==> config.mk <==
export PLATFORM = asap7
export DESIGN_NAME = ace_fetch
export DESIGN_NICKNAME = d
export VERILOG_FILES = /design/src/rtl/ace_fetch_pkg.sv /design/src/rtl/ace_fetch_slot_mask.sv /design/src/rtl/ace_fetch.sv
export SDC_FILE = /design/constraint.sdc
export NUM_CORES = 1
export LEC_CHECK = 0
export ABC_AREA = 1
export BUFFER_PORTS_ARGS = -buffer_cell BUFx2_ASAP7_75t_R
export CELL_PAD_IN_SITES_DETAIL_PLACEMENT = 1
export CELL_PAD_IN_SITES_GLOBAL_PLACEMENT = 1
export CORE_AREA = 1 1 24.1 24.3
export CORNER = WC
export DETAILED_ROUTE_END_ITERATION = 7
export DIE_AREA = 0 0 25.1 25.3
export PLACE_DENSITY_LB_ADDON = 0.1
export SLEW_MARGIN = 20
export SYNTH_ARGS = -nofsm -noshare
export SYNTH_HDL_FRONTEND = slang
export SYNTH_HIERARCHICAL = 1
export SYNTH_MINIMUM_KEEP_SIZE = 0
export SYNTH_SLANG_ARGS = --single-unit
export TNS_END_PERCENT = 100
==> constraint.sdc <==
# times in ps, capacitances in fF
create_clock -name clock -period 500 [get_ports clock]
set_clock_uncertainty 10 [all_clocks]
set_input_delay 150 -clock clock [delete_from_list [all_inputs] [get_ports clock]]
set_output_delay 150 -clock clock [all_outputs]
set_load 1 [all_outputs]
==> src/rtl/ace_fetch_pkg.sv <==
// Shared types and sizing for the instruction fetch front end.
package ace_fetch_pkg;

    localparam int unsigned FETCH_SLOTS = 8;
    localparam int unsigned LINE_BYTES  = 32;
    localparam int unsigned LINE_W      = 256;

    typedef enum logic [2:0] {
        IDLE,
        REQ,
        WAIT,
        DELIVER,
        DRAIN
    } fetch_state_e;

endpackage

==> src/rtl/ace_fetch_slot_mask.sv <==
// Word offset within a line -> per-slot valid mask; slots below the offset are cleared.
module fetch_slot_mask
    import ace_fetch_pkg::*;
(
    input  logic [2:0]             offset_i,
    output logic [FETCH_SLOTS-1:0] mask_o
);

    // Slot k is valid when it sits at or above the entry offset.
    always_comb begin
        mask_o = '0;
        for (int unsigned k = 0; k < FETCH_SLOTS; k++) begin
            mask_o[k] = (k >= 32'(offset_i));
        end
    end

endmodule

==> src/rtl/ace_fetch.sv <==
// Instruction fetch front end: one outstanding I-cache line request, line capture,
// and 8-slot delivery into the decode buffer with redirect/flush handling.
module ace_fetch
    import ace_fetch_pkg::*;
#(
    parameter int unsigned     PC_W     = 32,
    parameter logic [PC_W-1:0] RESET_PC = '0
) (
    input  logic              clock,
    input  logic              reset,
    input  logic              redirect_i,
    input  logic [PC_W-1:0]   redirect_pc_i,
    input  logic              instbuf_full_i,
    output logic              icache_req_o,
    output logic [PC_W-1:0]   icache_req_addr_o,
    input  logic              icache_req_rdy_i,
    input  logic              icache_rsp_vld_i,
    input  logic [LINE_W-1:0] icache_rsp_data_i,
    output logic [31:0]       inst0_o,
    output logic [31:0]       inst1_o,
    output logic [31:0]       inst2_o,
    output logic [31:0]       inst3_o,
    output logic [31:0]       inst4_o,
    output logic [31:0]       inst5_o,
    output logic [31:0]       inst6_o,
    output logic [31:0]       inst7_o,
    output logic              inst0_vld_o,
    output logic              inst1_vld_o,
    output logic              inst2_vld_o,
    output logic              inst3_vld_o,
    output logic              inst4_vld_o,
    output logic              inst5_vld_o,
    output logic              inst6_vld_o,
    output logic              inst7_vld_o,
    output logic [PC_W-1:0]   fetch_pc_o
);

    fetch_state_e          state_q, state_d;
    logic [PC_W-1:0]       pc_q, pc_d;
    logic [LINE_W-1:0]     line_q, line_d;
    logic                  deliver_en;
    logic                  req_accept;
    logic [PC_W-1:0]       line_addr;
    logic [PC_W-1:0]       next_line_addr;
    logic [PC_W-1:0]       redirect_pc;
    logic [FETCH_SLOTS-1:0] slot_mask;
    logic [FETCH_SLOTS-1:0] slot_vld;

    assign line_addr      = pc_q & ~PC_W'(LINE_BYTES - 1);
    assign next_line_addr = line_addr + PC_W'(LINE_BYTES);
    assign redirect_pc    = redirect_pc_i & {{(PC_W-2){1'b1}}, 2'b00};

    assign icache_req_o      = (state_q == REQ);
    assign icache_req_addr_o = line_addr;
    assign req_accept        = icache_req_o & icache_req_rdy_i;
    assign fetch_pc_o        = pc_q;

    fetch_slot_mask u_slot_mask (
        .offset_i (pc_q[4:2]),
        .mask_o   (slot_mask)
    );

    assign slot_vld = deliver_en ? slot_mask : '0;

    assign inst0_vld_o = slot_vld[0];
    assign inst1_vld_o = slot_vld[1];
    assign inst2_vld_o = slot_vld[2];
    assign inst3_vld_o = slot_vld[3];
    assign inst4_vld_o = slot_vld[4];
    assign inst5_vld_o = slot_vld[5];
    assign inst6_vld_o = slot_vld[6];
    assign inst7_vld_o = slot_vld[7];

    assign inst0_o = line_q[0*32 +: 32];
    assign inst1_o = line_q[1*32 +: 32];
    assign inst2_o = line_q[2*32 +: 32];
    assign inst3_o = line_q[3*32 +: 32];
    assign inst4_o = line_q[4*32 +: 32];
    assign inst5_o = line_q[5*32 +: 32];
    assign inst6_o = line_q[6*32 +: 32];
    assign inst7_o = line_q[7*32 +: 32];

    // Next-state, PC and line-buffer update; redirect overrides every normal transition.
    always_comb begin
        state_d    = state_q;
        pc_d       = pc_q;
        line_d     = line_q;
        deliver_en = 1'b0;

        if (redirect_i) begin
            pc_d = redirect_pc;
            unique case (state_q)
                IDLE, DELIVER: state_d = IDLE;
                REQ:           state_d = req_accept       ? DRAIN : IDLE;
                WAIT:          state_d = icache_rsp_vld_i ? IDLE  : DRAIN;
                // An orphan arriving together with a fresh redirect still settles the
                // single outstanding request, so leave DRAIN rather than wait forever.
                DRAIN:         state_d = icache_rsp_vld_i ? IDLE  : DRAIN;
                default:       state_d = IDLE;
            endcase
        end else begin
            unique case (state_q)
                IDLE: state_d = REQ;
                REQ: begin
                    if (req_accept) state_d = WAIT;
                end
                WAIT: begin
                    if (icache_rsp_vld_i) begin
                        line_d  = icache_rsp_data_i;
                        state_d = DELIVER;
                    end
                end
                DELIVER: begin
                    if (!instbuf_full_i) begin
                        deliver_en = 1'b1;
                        pc_d       = next_line_addr;
                        state_d    = REQ;
                    end
                end
                DRAIN: begin
                    if (icache_rsp_vld_i) state_d = IDLE;
                end
                default: state_d = IDLE;
            endcase
        end
    end

    // State, fetch PC and line buffer registers with synchronous reset.
    always_ff @(posedge clock) begin
        if (reset) begin
            state_q <= IDLE;
            pc_q    <= RESET_PC;
            line_q  <= '0;
        end else begin
            state_q <= state_d;
            pc_q    <= pc_d;
            line_q  <= line_d;
        end
    end

endmodule

======== After elaboration in Yosys (flattened, before gate mapping) ========
Cells that the tools add are included.
word-level totals
  output and inout port bits .............. 329
  flip-flop bits (word level) ............. 291
  input bits .............................. 294
  word-level logic and storage cells ...... 48
cells by class
  bitwise operators ....................... 3
  muxes and demuxes ....................... 16
  $add $sub $neg .......................... 1
  eq/ne operators ......................... 9
  magnitude comparators ................... 7
  reduce and logical (&&, ||, !) cells .... 8
operator list
  kind                                                                                count
  32-bit two-way mux                                                                  3
  32-bit by 6-bit adder with 32-bit output, second input constant                     1
  3-bit two-way mux                                                                   7
  3-bit case mux with 5 select lines                                                  1
  3-bit greater-or-equal comparator, first input constant                             3
  3-bit != test, second input constant                                                3
  8-bit two-way mux                                                                   1
  3-bit by 2-bit == test with 1-bit output, second input constant                     2
  1-bit by 3-bit greater-or-equal comparator with 1-bit output, first input constant  2
  2-bit by 3-bit greater-or-equal comparator with 1-bit output, first input constant  2
  3-bit case mux with 2 select lines                                                  1
  2-bit AND reduction                                                                 2
  4-bit AND reduction                                                                 1
  2-bit OR reduction                                                                  2
  3-bit by 1-bit == test with 1-bit output, second input constant                     1
  3-bit == test, second input constant                                                1
  3-bit zero test                                                                     1
  1-bit two-way mux                                                                   3
  3-bit by 2-bit != test with 1-bit output, second input constant                     1
  3-bit AND reduction                                                                 1
  2-bit != test, second input constant                                                1
  1-bit inverter                                                                      2
  2-bit nonzero test                                                                  1
  1-bit AND                                                                           1

======== Longest topological paths before layout ========
Gate-level depths: netlist of run 1.
  depth after elaboration ................. 5
  mapped depth ............................ 8
  mapped depth without buffers ............ 8

======== Cells and area by module ========
Netlist of run 1, hierarchy kept.
modules (own cells, without submodules)
  module           area each (um^2)  sequential area each (um^2)  cells each  instances
  ace_fetch        198.317           84.272                       1477        1
  fetch_slot_mask  1.487             0.000                        11          1

======== Worst setup path before layout of run 1 ========
OpenSTA, ideal clock, no wires.
  path type ............................... input -> output
  start ................................... in instbuf_full_i
  end ..................................... out inst0_vld_o
  arrival time ............................ 333.6 ps
  buffers on the path ..................... 2
  data required time ...................... 340.0 ps
  setup slack ............................. 6.4 ps
  stages .................................. 5
  cells stage by stage .................... INVx1 AND4x1 BUFx3 BUFx2 AND3x1
between the ends
  word-level cells in the longest chain between the ends .. 4
ends and longest elaborated chain
  item               RTL line          text
  from (decl)        ace_fetch.sv:13   input logic instbuf_full_i,
  1-bit two-way mux  ace_fetch.sv:114  if (!instbuf_full_i) begin
  1-bit two-way mux  ace_fetch.sv:102  unique case (state_q)
  1-bit two-way mux  ace_fetch.sv:90   if (redirect_i) begin
  8-bit two-way mux  ace_fetch.sv:63   assign slot_vld = deliver_en ? slot_mask : '0;
  to (decl)          ace_fetch.sv:27   output logic inst0_vld_o,
No other way between the ends.

======== Final worst setup path of run 1 ========
  start ................................... reg state_q[1]
  end ..................................... out inst0_vld_o
between the ends
  word-level cells in the longest chain between the ends .. 4
ends and longest elaborated chain
  item                                      RTL line          text
  from (decl)                               ace_fetch.sv:38   fetch_state_e state_q, state_d;
  from (signal assigned)                    ace_fetch.sv:135  state_q <= state_d;
  3-bit by 2-bit == test with 1-bit output  ace_fetch.sv:102
  1-bit two-way mux                         ace_fetch.sv:102
  1-bit two-way mux                         ace_fetch.sv:90
  8-bit two-way mux                         ace_fetch.sv:63
No other way between the ends.

==> metrics.txt, run 1 <==
run status complete, but fails checks; failing checks setup timing; GRT Total Usage slightly above 10%; Unique masters post-synth 31; port buffer count 613; CP endpoint kind primary output; synthesis-to-finish area growth 24.6%; arrival time of the worst setup path ~380 ps; power per standard cell area ~4500 nW/um^2; TritonCTS Buffers 18; final setup fails 9; Longest Clk Path Bufs 3; CTS tree built; Starting Density 37.3%; min Tclk post-route between 500 and 600 ps; Clock transition at path regs ~25 ps; max-cap viol count 0; Worst EP required around 340 ps; Pwr Total approximately 1.1 mW; fraction of layout cells with a size suffix above 1 36.9%; final net count around 2400; Min-Delay Startpoint icache_rsp_data_i[34]; die area roughly 640 um^2; sequential area share after synthesis 42.2%; Avg WL per Cell roughly 2.5 um; fin. max-slew vios 0; Final WS setup -44.5 ps; Worst Path Max Fanout 9; Yosys reg bits slightly below 300; Remaining DRCs 0; H-tree levels 1; Synth Area per Inst ~0.13 um^2; CTS Hold Bufs 0; core area ~540 um^2; hpwl dp approximately 4700 um; Antenna diodes 0; Max Freq 1840 MHz; Hold Vio Cnt, Final 0; worst ir drop on vdd between 2000 and 2500 uV; crit path from state_q[1]$_SDFFE_PP0P_; final antenna-violating net count 0; first-pass iteration count of the detailed router 3; Pleak approximately 3400 nW; routed wire length 5520 um; RSZ-0062 raised after global routing yes; Netlist Area Pre-Place around 200 um^2; # IOs a little over 600; routability cong. 0.581; die height between 20 and 30 um; DRT iter0 DRCs 121; Critical R2R Launch state_q[1]$_SDFFE_PP0P_; DR vias approximately 15000; final worst path period share 109%; clock root cell BUFx8; Syn Inst Count ~1500; CP Class flip-flop to primary output; CP Launch Type flip-flop; Overflow after GRT 0; drt via density 6.52; worst rel slew slack around 30%; Slew @ Worst Pin roughly 220 ps; largest net degree at the start of global routing 40; final core utilization between 40 and 50%; # clock sinks roughly 290; min-delay worst type input port to flip-flop; vias in the first global route 14500; first-pass GRT wire length just over 8000 um; Ys Warns 33; chip width 25.1 um; Rows 86; Clock Latency Late Sink roughly 130 ps
critical path, stage by stage, from the launching register on:
cell and delay, ps:
DFFHQNx1 83, INVx1 26, AND4x1 51, BUFx6f 34, AND3x1 37, BUFx3 28
cells in the mapped netlist:
| master | n | area share (%) |
|---|---|---|
| NAND3x1 | 8 | 0.64 |
| AO22x1 | 3 | 0.20 |
| OA21x2 | 10 | 0.51 |
| NAND2x2 | 3 | 0.22 |
| TIEHIx1 | 1 | 0.022 |
| BUFx6f | 8 | 0.58 |
| AOI221x1 | 1 | 0.10 |
| BUFx12f | 23 | 3.0 |
| NAND3x2 | 1 | 0.15 |
| AOI22x1 | 18 | 1.3 |
| BUFx4f | 25 | 1.5 |
| OR3x1 | 6 | 0.26 |
| XNOR2x2 | 2 | 0.16 |
| NOR2x2 | 3 | 0.22 |
| AO21x1 | 6 | 0.26 |
| AND3x1 | 10 | 0.44 |
| AND4x1 | 2 | 0.10 |
| NOR2x1 | 46 | 2.0 |
| AND2x2 | 14 | 0.61 |
| DFFHQNx1 | 289 | 42 |
| INVx1 | 303 | 6.6 |
| INVx2 | 2 | 0.058 |
| AOI21x1 | 286 | 17 |
| BUFx2 | 76 | 2.8 |
| XOR2x2 | 6 | 0.48 |
| BUFx3 | 5 | 0.22 |
| OAI21x1 | 272 | 16 |
| NAND2x1 | 50 | 2.2 |
| NOR3x1 | 6 | 0.48 |
| TIELOx1 | 1 | 0.022 |
| OR4x1 | 2 | 0.10 |
flip-flops by register name (all words and copies together) (netlist names):
signal,count
state_q,3
line_q,256
fetch_pc_o,30
metrics by stage:
step / cells / area [um^2] / worst slack (ps) / TNS, ps / hold slack (ps)
finish: 2250 / 249 / -44.5 / -383 / 43.5
global route: 2250 / 249 / -61.9 / -539 / 37.7
CTS: 2248 / 249 / -52.1 / -450 / 38.0
detailed placement: 2210 / 241 / -0.833 / -0.833 / 68.1
global placement: 2210 / 241 / -3.14 / -18.8 / 67.2
floorplan: 1494 / 200 / 6.35 / 0 / 65.7
cell type report:
class / count / area, um^2
repair buffers: 689 / 52.8
tie cells: 8 / 0.350
flip-flops and latches: 289 / 84.3
clock buffers: 30 / 6.90
fillers: 3657 / 286
clock inverters: 2 / 0.146
inverters: 305 / 13.5
well taps: 172 / 5.02
multi-input cells: 755 / 86.0
final timing paths:
| check | to | slack [ps] | cells past startpoint |
|---|---|---|---|
| hold reg to reg | line_q[166]$_SDFFE_PP0P_ | 67 | 1 |
| setup / recovery | inst0_vld_o | -44 | 5 |
| setup reg to reg | line_q[114]$_SDFFE_PP0P_ | 18 | 8 |
| hold / removal | line_q[34]$_SDFFE_PP0P_ | 44 | 3 |
report_power, final:
group	total [mW]	switching (mW)	internal (mW)
Clock	0.409	0.188	0.220
Sequential	0.564	0.00895	0.555
Combinational	0.139	0.0724	0.0635
routing by layer:
metal / vias to the layer above / share of wire, % / wire (um) / track usage, %
M4: 409 / 11 / 623 / 5.23
M2: 7524 / 35 / 1940 / 20.8
M5: 4 / 9.7 / 537 / 5.56
M1: 5835 / - / - / -
M3: 887 / 44 / 2420 / 19.5
M6: 0 / 0 / 0 / 0
M7: - / 0 / 0 / 0
placed cells by master, fill, tap and decap left out, drive strengths merged, types with 7 or more instances in the layout:
cell    instances
OAI21         272
AOI22          18
AND2           14
BUF           719
AOI21         286
INV           307
TIELO           7
NAND3           9
NOR2           49
OA21           10
AND3           10
DFFHQN        289
NAND2          53
logic make-up after synthesis:
logic type | count (synthesis) | synth area share, %
xor+xnor | 8 | 0.642
simple gates | 151 | 7.43
buf+inv | 442 | 14.7
flops | 289 | 42.2
other cells | 2 | 0.0438
compound gates | 596 | 35.0
timing repair:
item	4_1_cts	5_1_grt
endpoints found under the setup margin	11	13
setup buffers	6	2
pin swaps	0	1
endpoints found under the hold margin	0	0
resized for setup	11	1
(Power assumes the default switching activity.)
==> run 2: changes to the inputs <==
==> constraint.sdc (replaced) <==
# times in ps, capacitances in fF
create_clock -name clock -period 500 [get_ports clock]
set_clock_uncertainty 10 [all_clocks]
set_input_delay 25 -clock clock [delete_from_list [all_inputs] [get_ports clock]]
set_output_delay 25 -clock clock [all_outputs]
set_load 1 [all_outputs]
==> metrics.txt, run 2 (same netlist as run 1, synthesis figures left out) <==
register name with the most flops line_q; max-cap viol count 0 (unchanged); final antenna-violating net count 0 (unchanged); final setup fails 0 (-9); vias in the first global route 17000 (+18%); hold slack -25.7 ps (-69.2 ps); Antenna diodes 0 (unchanged); arrival time of the worst setup path 608 ps (+224 ps); min-delay worst type input port to flip-flop; DRT iter0 DRCs 244 (+100%); Min-Delay Startpoint icache_rsp_data_i[76]; Pleak 4470 nW (+30%); Starting Density 37.3% (unchanged); worst ir drop on vdd 2320 uV (+5.5%); pre-CTS setup slack 49.7 ps (+50.5 ps); M4 wire length 677 um (+8.7%); Worst Path Max Fanout 36 (+27); Max Freq 2020 MHz (+10%); most frequent cells in the layout BUFx2, INVx1, DFFHQNx1; fin. max-slew vios 0 (unchanged); core area 535 um^2 (unchanged); die height 25.3 um (unchanged); Fin Setup TNS 0 ps (+383 ps); die area 635 um^2 (unchanged); Post-DP Area 239 um^2 (-1.1%); worst r2r path cells 9 (+1); Pwr Total 1.23 mW (+11%); CP Launch Type flip-flop; failing checks hold timing; CP Class flip-flop to flip-flop; Avg WL per Cell 2.32 um (-5.3%); chip width 25.1 um (unchanged); worst r2r dst line_q[206]$_SDFFE_PP0P_; Finished Cell Area 319 um^2 (+28%); port buffer count 613 (unchanged); Overflow after GRT 0 (unchanged); power per standard cell area 3870 nW/um^2 (-13%); max FFs per register 256 (unchanged); Hold Vio Cnt, Final 80 (+80); first-pass GRT wire length 9440 um (+14%); worst rel slew slack 29.7% (-0.34 points); run status complete, but fails checks; largest net degree at the start of global routing 37 (-7.5%); H-tree levels 1 (unchanged); GRT Total Usage 11.6% (+1.3 points); DR vias 20000 (+36%); hpwl dp 4610 um (-1.4%); Longest Clk Path Bufs 3 (unchanged); # clock sinks 289 (unchanged); Slew @ Worst Pin 225 ps (+1.10 ps); flop-to-flop setup slack 5 ps (-13 ps); final core utilization 59.5% (+13 points); final worst path period share 99.0% (-9.9 points); drt via density 6.22 (-4.6%); Worst EP required 613 ps (+273 ps); Critical R2R Launch state_q[1]$_SDFFE_PP0P_; Clock Latency Late Sink 129 ps (+3 ps); first-pass iteration count of the detailed router 4 (+1); CTS tree built; clock root cell BUFx8; min Tclk post-route 495 ps (-49.6 ps); fraction of layout cells with a size suffix above 1 56.8% (+20 points); M3 Routed Length 3830 um (+59%); commonest non-fill, non-tap cell in the layout BUFx2; Final WS setup 5.11 ps (+49.6 ps); # IOs 623 (unchanged); Hold Path End line_q[76]$_SDFFE_PP0P_; M2 WL 2490 um (+28%); CP endpoint kind flip-flop; Clock transition at path regs 23 ps (-2 ps); routed wire length 7450 um (+35%); Rows 86 (unchanged); synthesis-to-finish area growth 59.5%; routability cong. 0.588 (+1.2%); Remaining DRCs 0 (unchanged); TritonCTS Buffers 19 (+1); Hold Path Depth 5 (+2); final net count 3320 (+41%); RSZ-0062 raised after global routing yes
## run 2: cell types whose count changed in the layout (fill, tap and decap cells not counted), sizes merged
cell	before	now
BUF	719	1678
INV	307	308
## run 2: power breakdown
group | switching (mW) | internal [mW] | total [mW]
registers | 0.00952 | 0.555 | 0.565
logic | 0.104 | 0.132 | 0.239
clock network | 0.199 | 0.228 | 0.427
total | 0.313 | 0.915 | 1.23
## run 2: area by class of cell
type / instances / area [um^2]
clock buffers: 30 / 7.07
well taps: 172 / 5.02
tie cells: 8 / 0.350
fillers: 4402 / 217
multi-input cells: 755 / 86.0
flip-flops and latches: 289 / 84.3
inverters: 305 / 13.4
repair buffers: 1648 / 122
clock inverters: 3 / 0.292
## run 2: how the worst max path moves through the flow
| stage | from | to | slack (ps) | depth (start not counted) |
|---|---|---|---|---|
| 2_1_floorplan | state_q[1]$_SDFFE_PP0P_ | fetch_pc_o[19]$_SDFFE_PP0P_ | 106 | 8 |
| 3_3_place_gp | state_q[1]$_SDFFE_PP0P_ | fetch_pc_o[21]$_SDFFE_PP0P_ | 58 | 6 |
| 3_5_place_dp | state_q[2]$_SDFFE_PP0P_ | line_q[238]$_SDFFE_PP0P_ | 50 | 7 |
| 4_1_cts | state_q[0]$_SDFFE_PP0P_ | inst2_vld_o | 0.7 | 5 |
| 5_1_grt | state_q[1]$_SDFFE_PP0P_ | line_q[241]$_SDFFE_PP0P_ | -10 | 9 |
| 6_report | state_q[1]$_SDFFE_PP0P_ | line_q[206]$_SDFFE_PP0P_ | 5 | 9 |
## run 2: per-stage QoR
step                      hold WS (ps)  std cells
after floorplan                   24.6       1494
after global placement            53.0       2190
after detailed placement          53.2       2190
after CTS                        -83.7       2670
after global routing             -30.4       3210
final                            -25.7       3210
## run 2: per-layer routing
metal  global-route usage (%)  vias up
M7                          0        -
M6                          0        0
M5                       5.18        2
M4                       5.28      415
M3                       24.1     1205
M2                       22.4    10600
M1                          -     7755
## run 2: worst max-delay path: stages (launching register included)
cell and delay [ps]:
DFFHQNx1 84, BUFx2 46, OR3x1 52, OR3x2 64, BUFx6f 51, BUFx10 62
OAI21x1 26, BUFx2 34, AOI21x1 12, BUFx2 32
## run 2: timing repair
action,4_1_cts,5_1_grt
hold endpoints to repair,289,199
hold buffers,446,536
cloned,0,0
pin swaps,1,1
gates resized for setup,3,15
setup buffers,1,4
setup endpoints to repair,8,69
==> run 3: changes to the inputs <==
Settings changed: ABC_AREA 1 to default, CORE_AREA 1 1 24.1 24.3 to 1 1 24.4 24.6, DIE_AREA 0 0 25.1 25.3 to 0 0 25.4 25.6.
==> metrics.txt, run 3 <==
run status complete, no violations; max FFs per register 256 (unchanged); fill count 4367 (-0.80%); Switching Power 0.271 mW (-13%); die area 650 um^2 (+2.4%); most frequent cells in the layout BUFx2, INVx1, DFFHQNx1; post-synthesis simple-gate area fraction 17.0% (+9.6 points); power per standard cell area 3950 nW/um^2 (+2.2%); Hold Vio Cnt, Final 0 (-100%); H-tree levels 1 (unchanged); routability cong. 0.580 (-1.4%); Cells after DPL 2125 (-3.0%); Clock Latency Late Sink 128 ps (about the same); hold slack 7.32 ps (+33.0 ps); DRT iter0 DRCs 281 (+15%); vias in the first global route 16400 (-3.8%); Worst EP required 595 ps (-19 ps); area taken by flip-flops and latches 84.3 um^2 (unchanged); Net Sw Frac 23.1% (-2.3 points); Logic pwr share 14.1% (-5.3 points); Yosys top cell by area DFFHQNx1; Netlist Area Pre-Place 199 um^2 (-0.20%); Antenna diodes 0 (unchanged); chip width 25.4 um (+1.2%); Clk pwr share 38.6% (+3.9 points); drt via density 6.25 (+0.58%); min-delay worst type input port to flip-flop; sequential area share after synthesis 42.3% (+0.086 points); routed wire length 6850 um (-8.1%); Pleak 4680 nW (+4.7%); first-pass iteration count of the detailed router 4 (unchanged); pre-CTS setup slack 42.9 ps (-6.72 ps); final antenna-violating net count 0 (unchanged); asr flop ratio synth 0% (unchanged); GRT Total Usage 10.9% (-0.79 points); max-cap viol count 0 (unchanged); xor-xnor portion of the synthesized cell area 0.899% (+0.26 points); Max Freq 2040 MHz (+1.1%); CTS tree built; final worst path period share 97.9% (-1.1 points); arrival time of the worst setup path 584 ps (-24 ps); final setup fails 0 (unchanged); Syn Inst Count 1696 (+14%); # IOs 623 (unchanged); commonest non-fill, non-tap cell in the layout BUFx2; clock root cell BUFx8; fraction of layout cells with a size suffix above 1 65.4% (+8.7 points); Overflow after GRT 0 (unchanged); Synth top cells by count BUFx2, INVx1, DFFHQNx1, NAND2x1, OA211x2; Unique masters post-synth 33 (+6.5%); worst rel slew slack 41.5% (+12 points); Int Pwr 0.899 mW (-1.7%); Clock transition at path regs 22 ps (about the same); Top FF cell, synth DFFHQNx1; Ys Warns 33 (unchanged); Area contributors post-synth DFFHQNx1, OA211x2, BUFx2, NAND2x1, INVx1; area occupied by multi-input gates 72.3 um^2 (-16%); first-pass GRT wire length 8990 um (-4.8%); Synth Area per Inst 0.118 um^2 (-12%); Worst Path Max Fanout 36 (unchanged); Yosys reg bits 289 (unchanged); core area 548 um^2 (+2.3%); CP Class flip-flop to flip-flop; register name with the most flops line_q; count leader, synth BUFx2; Pwr Total 1.18 mW (-4.6%); flop-to-flop setup slack 11 ps (+5 ps); min Tclk post-route 489 ps (-5.46 ps); largest net degree at the start of global routing 107 (+190%); RSZ-0062 raised after global routing yes; CP endpoint kind flip-flop; Longest Clk Path Bufs 3 (unchanged); Slew @ Worst Pin 187 ps (-37.8 ps); worst ir drop on vdd 2670 uV (+15%); DR vias 19000 (-4.7%); Starting Density 36.4% (-0.93 points); Remaining DRCs 0 (unchanged); Avg WL per Cell 2.25 um (-3.0%); hpwl dp 4260 um (-7.5%); adder-cell share of the synthesized area 0% (unchanged); synthesis-to-finish area growth 49.1%; final core utilization 54.3% (-5.2 points); fin. max-slew vios 0 (unchanged); die height 25.6 um (+1.2%); Final WS setup 10.6 ps (+5.46 ps); largest family of logic cells by synthesized area buffers and inverters; Rows 87 (+1.2%); TritonCTS Buffers 19 (unchanged); Synth top area share 42.3% (+0.086 points); sequential power share 47.3% (+1.4 points); compound-cell area share of the yosys netlist 18.3% (-17 points); final net count 3149 (-5.2%); CP Launch Type flip-flop; port buffer count 613 (unchanged); Final Non-Filler Cells 3042 (-5.2%); # clock sinks 289 (unchanged)
run 3: cell count changes after synthesis, moves of 30 or more:
| cell | delta |
|---|---|
| NAND2x1 | +219 |
| OA211x2 | +262 |
| OAI21x1 | -268 |
| AOI21x1 | -280 |
| NOR2x1 | -30 |
| BUFx2 | +327 |
run 3: logic make-up (layout without fill, tap and decap cells):
group | Yosys count | count (layout)
flops | 289 | 289
simple gates | 377 | 378
xor+xnor | 11 | 11
other cells | 2 | 8
buf+inv | 702 | 1867
compound gates | 315 | 315
run 3: power groups by stage:
stage                     sequential [mW]  clock (mW)  combinational, mW
after floorplan                     0.574           0             0.0511
after global placement              0.574           0             0.0894
after detailed placement            0.574           0             0.0899
after CTS                           0.556       0.459              0.124
after global routing                0.556       0.476              0.173
final                               0.556       0.453              0.165
run 3: area by class of cell:
cell class	count	area share (%)
Clock buffer	29	2.52
Inverter	295	4.35
Sequential cell	289	28.3
Tie cell	8	0.118
Clock inverter	5	0.167
Multi-Input combinational cell	704	24.3
Tap cell	174	1.71
Timing Repair Buffer	1538	38.5
run 3: critical path, cell delays in order, from the launching register on:
cell      delay (ps)
DFFHQNx1          81
BUFx3             39
OR5x2            108
BUFx6f            50
BUFx6f            53
NAND2x1           32
OA211x2           45
BUFx2             28
run 3: per-stage QoR:
| step | area (um^2) | setup TNS, ps |
|---|---|---|
| 2_1_floorplan | 200 | 0 |
| 3_3_place_gp | 224 | 0 |
| 3_5_place_dp | 224 | 0 |
| 4_1_cts | 263 | 0 |
| 5_1_grt | 297 | -4.48 |
| 6_report | 297 | 0 |
run 3: worst paths after layout:
check,start,to,cells after the start
worst min register to register,fetch_pc_o[30]$_SDFFE_PP0P_,fetch_pc_o[31]$_SDFFE_PP0P_,2
worst min-delay path,reset,fetch_pc_o[17]$_SDFFE_PP0P_,4
worst max register to register,state_q[1]$_SDFFE_PP0P_,line_q[222]$_SDFFE_PP0P_,7
worst max-delay path,state_q[1]$_SDFFE_PP0P_,line_q[222]$_SDFFE_PP0P_,7
run 3: what timing repair did:
| item | 4_1_cts | 5_1_grt |
|---|---|---|
| hold endpoints to repair | 289 | 147 |
| endpoints found under the setup margin | 8 | 80 |
| pin swaps | 0 | 2 |
| gates cloned | 0 | 3 |
| setup buffers | 1 | 7 |
| hold buffers | 435 | 436 |
| resized for setup | 1 | 13 |
run 3: routing by layer:
metal	GRT usage [%]	wire length, um	up-vias
M4	5.56	772	384
M5	5.22	394	4
M6	0	0	0
M7	0	0	-
M2	22.8	2440	10000
M1	-	-	7417
M3	20.1	3250	1181
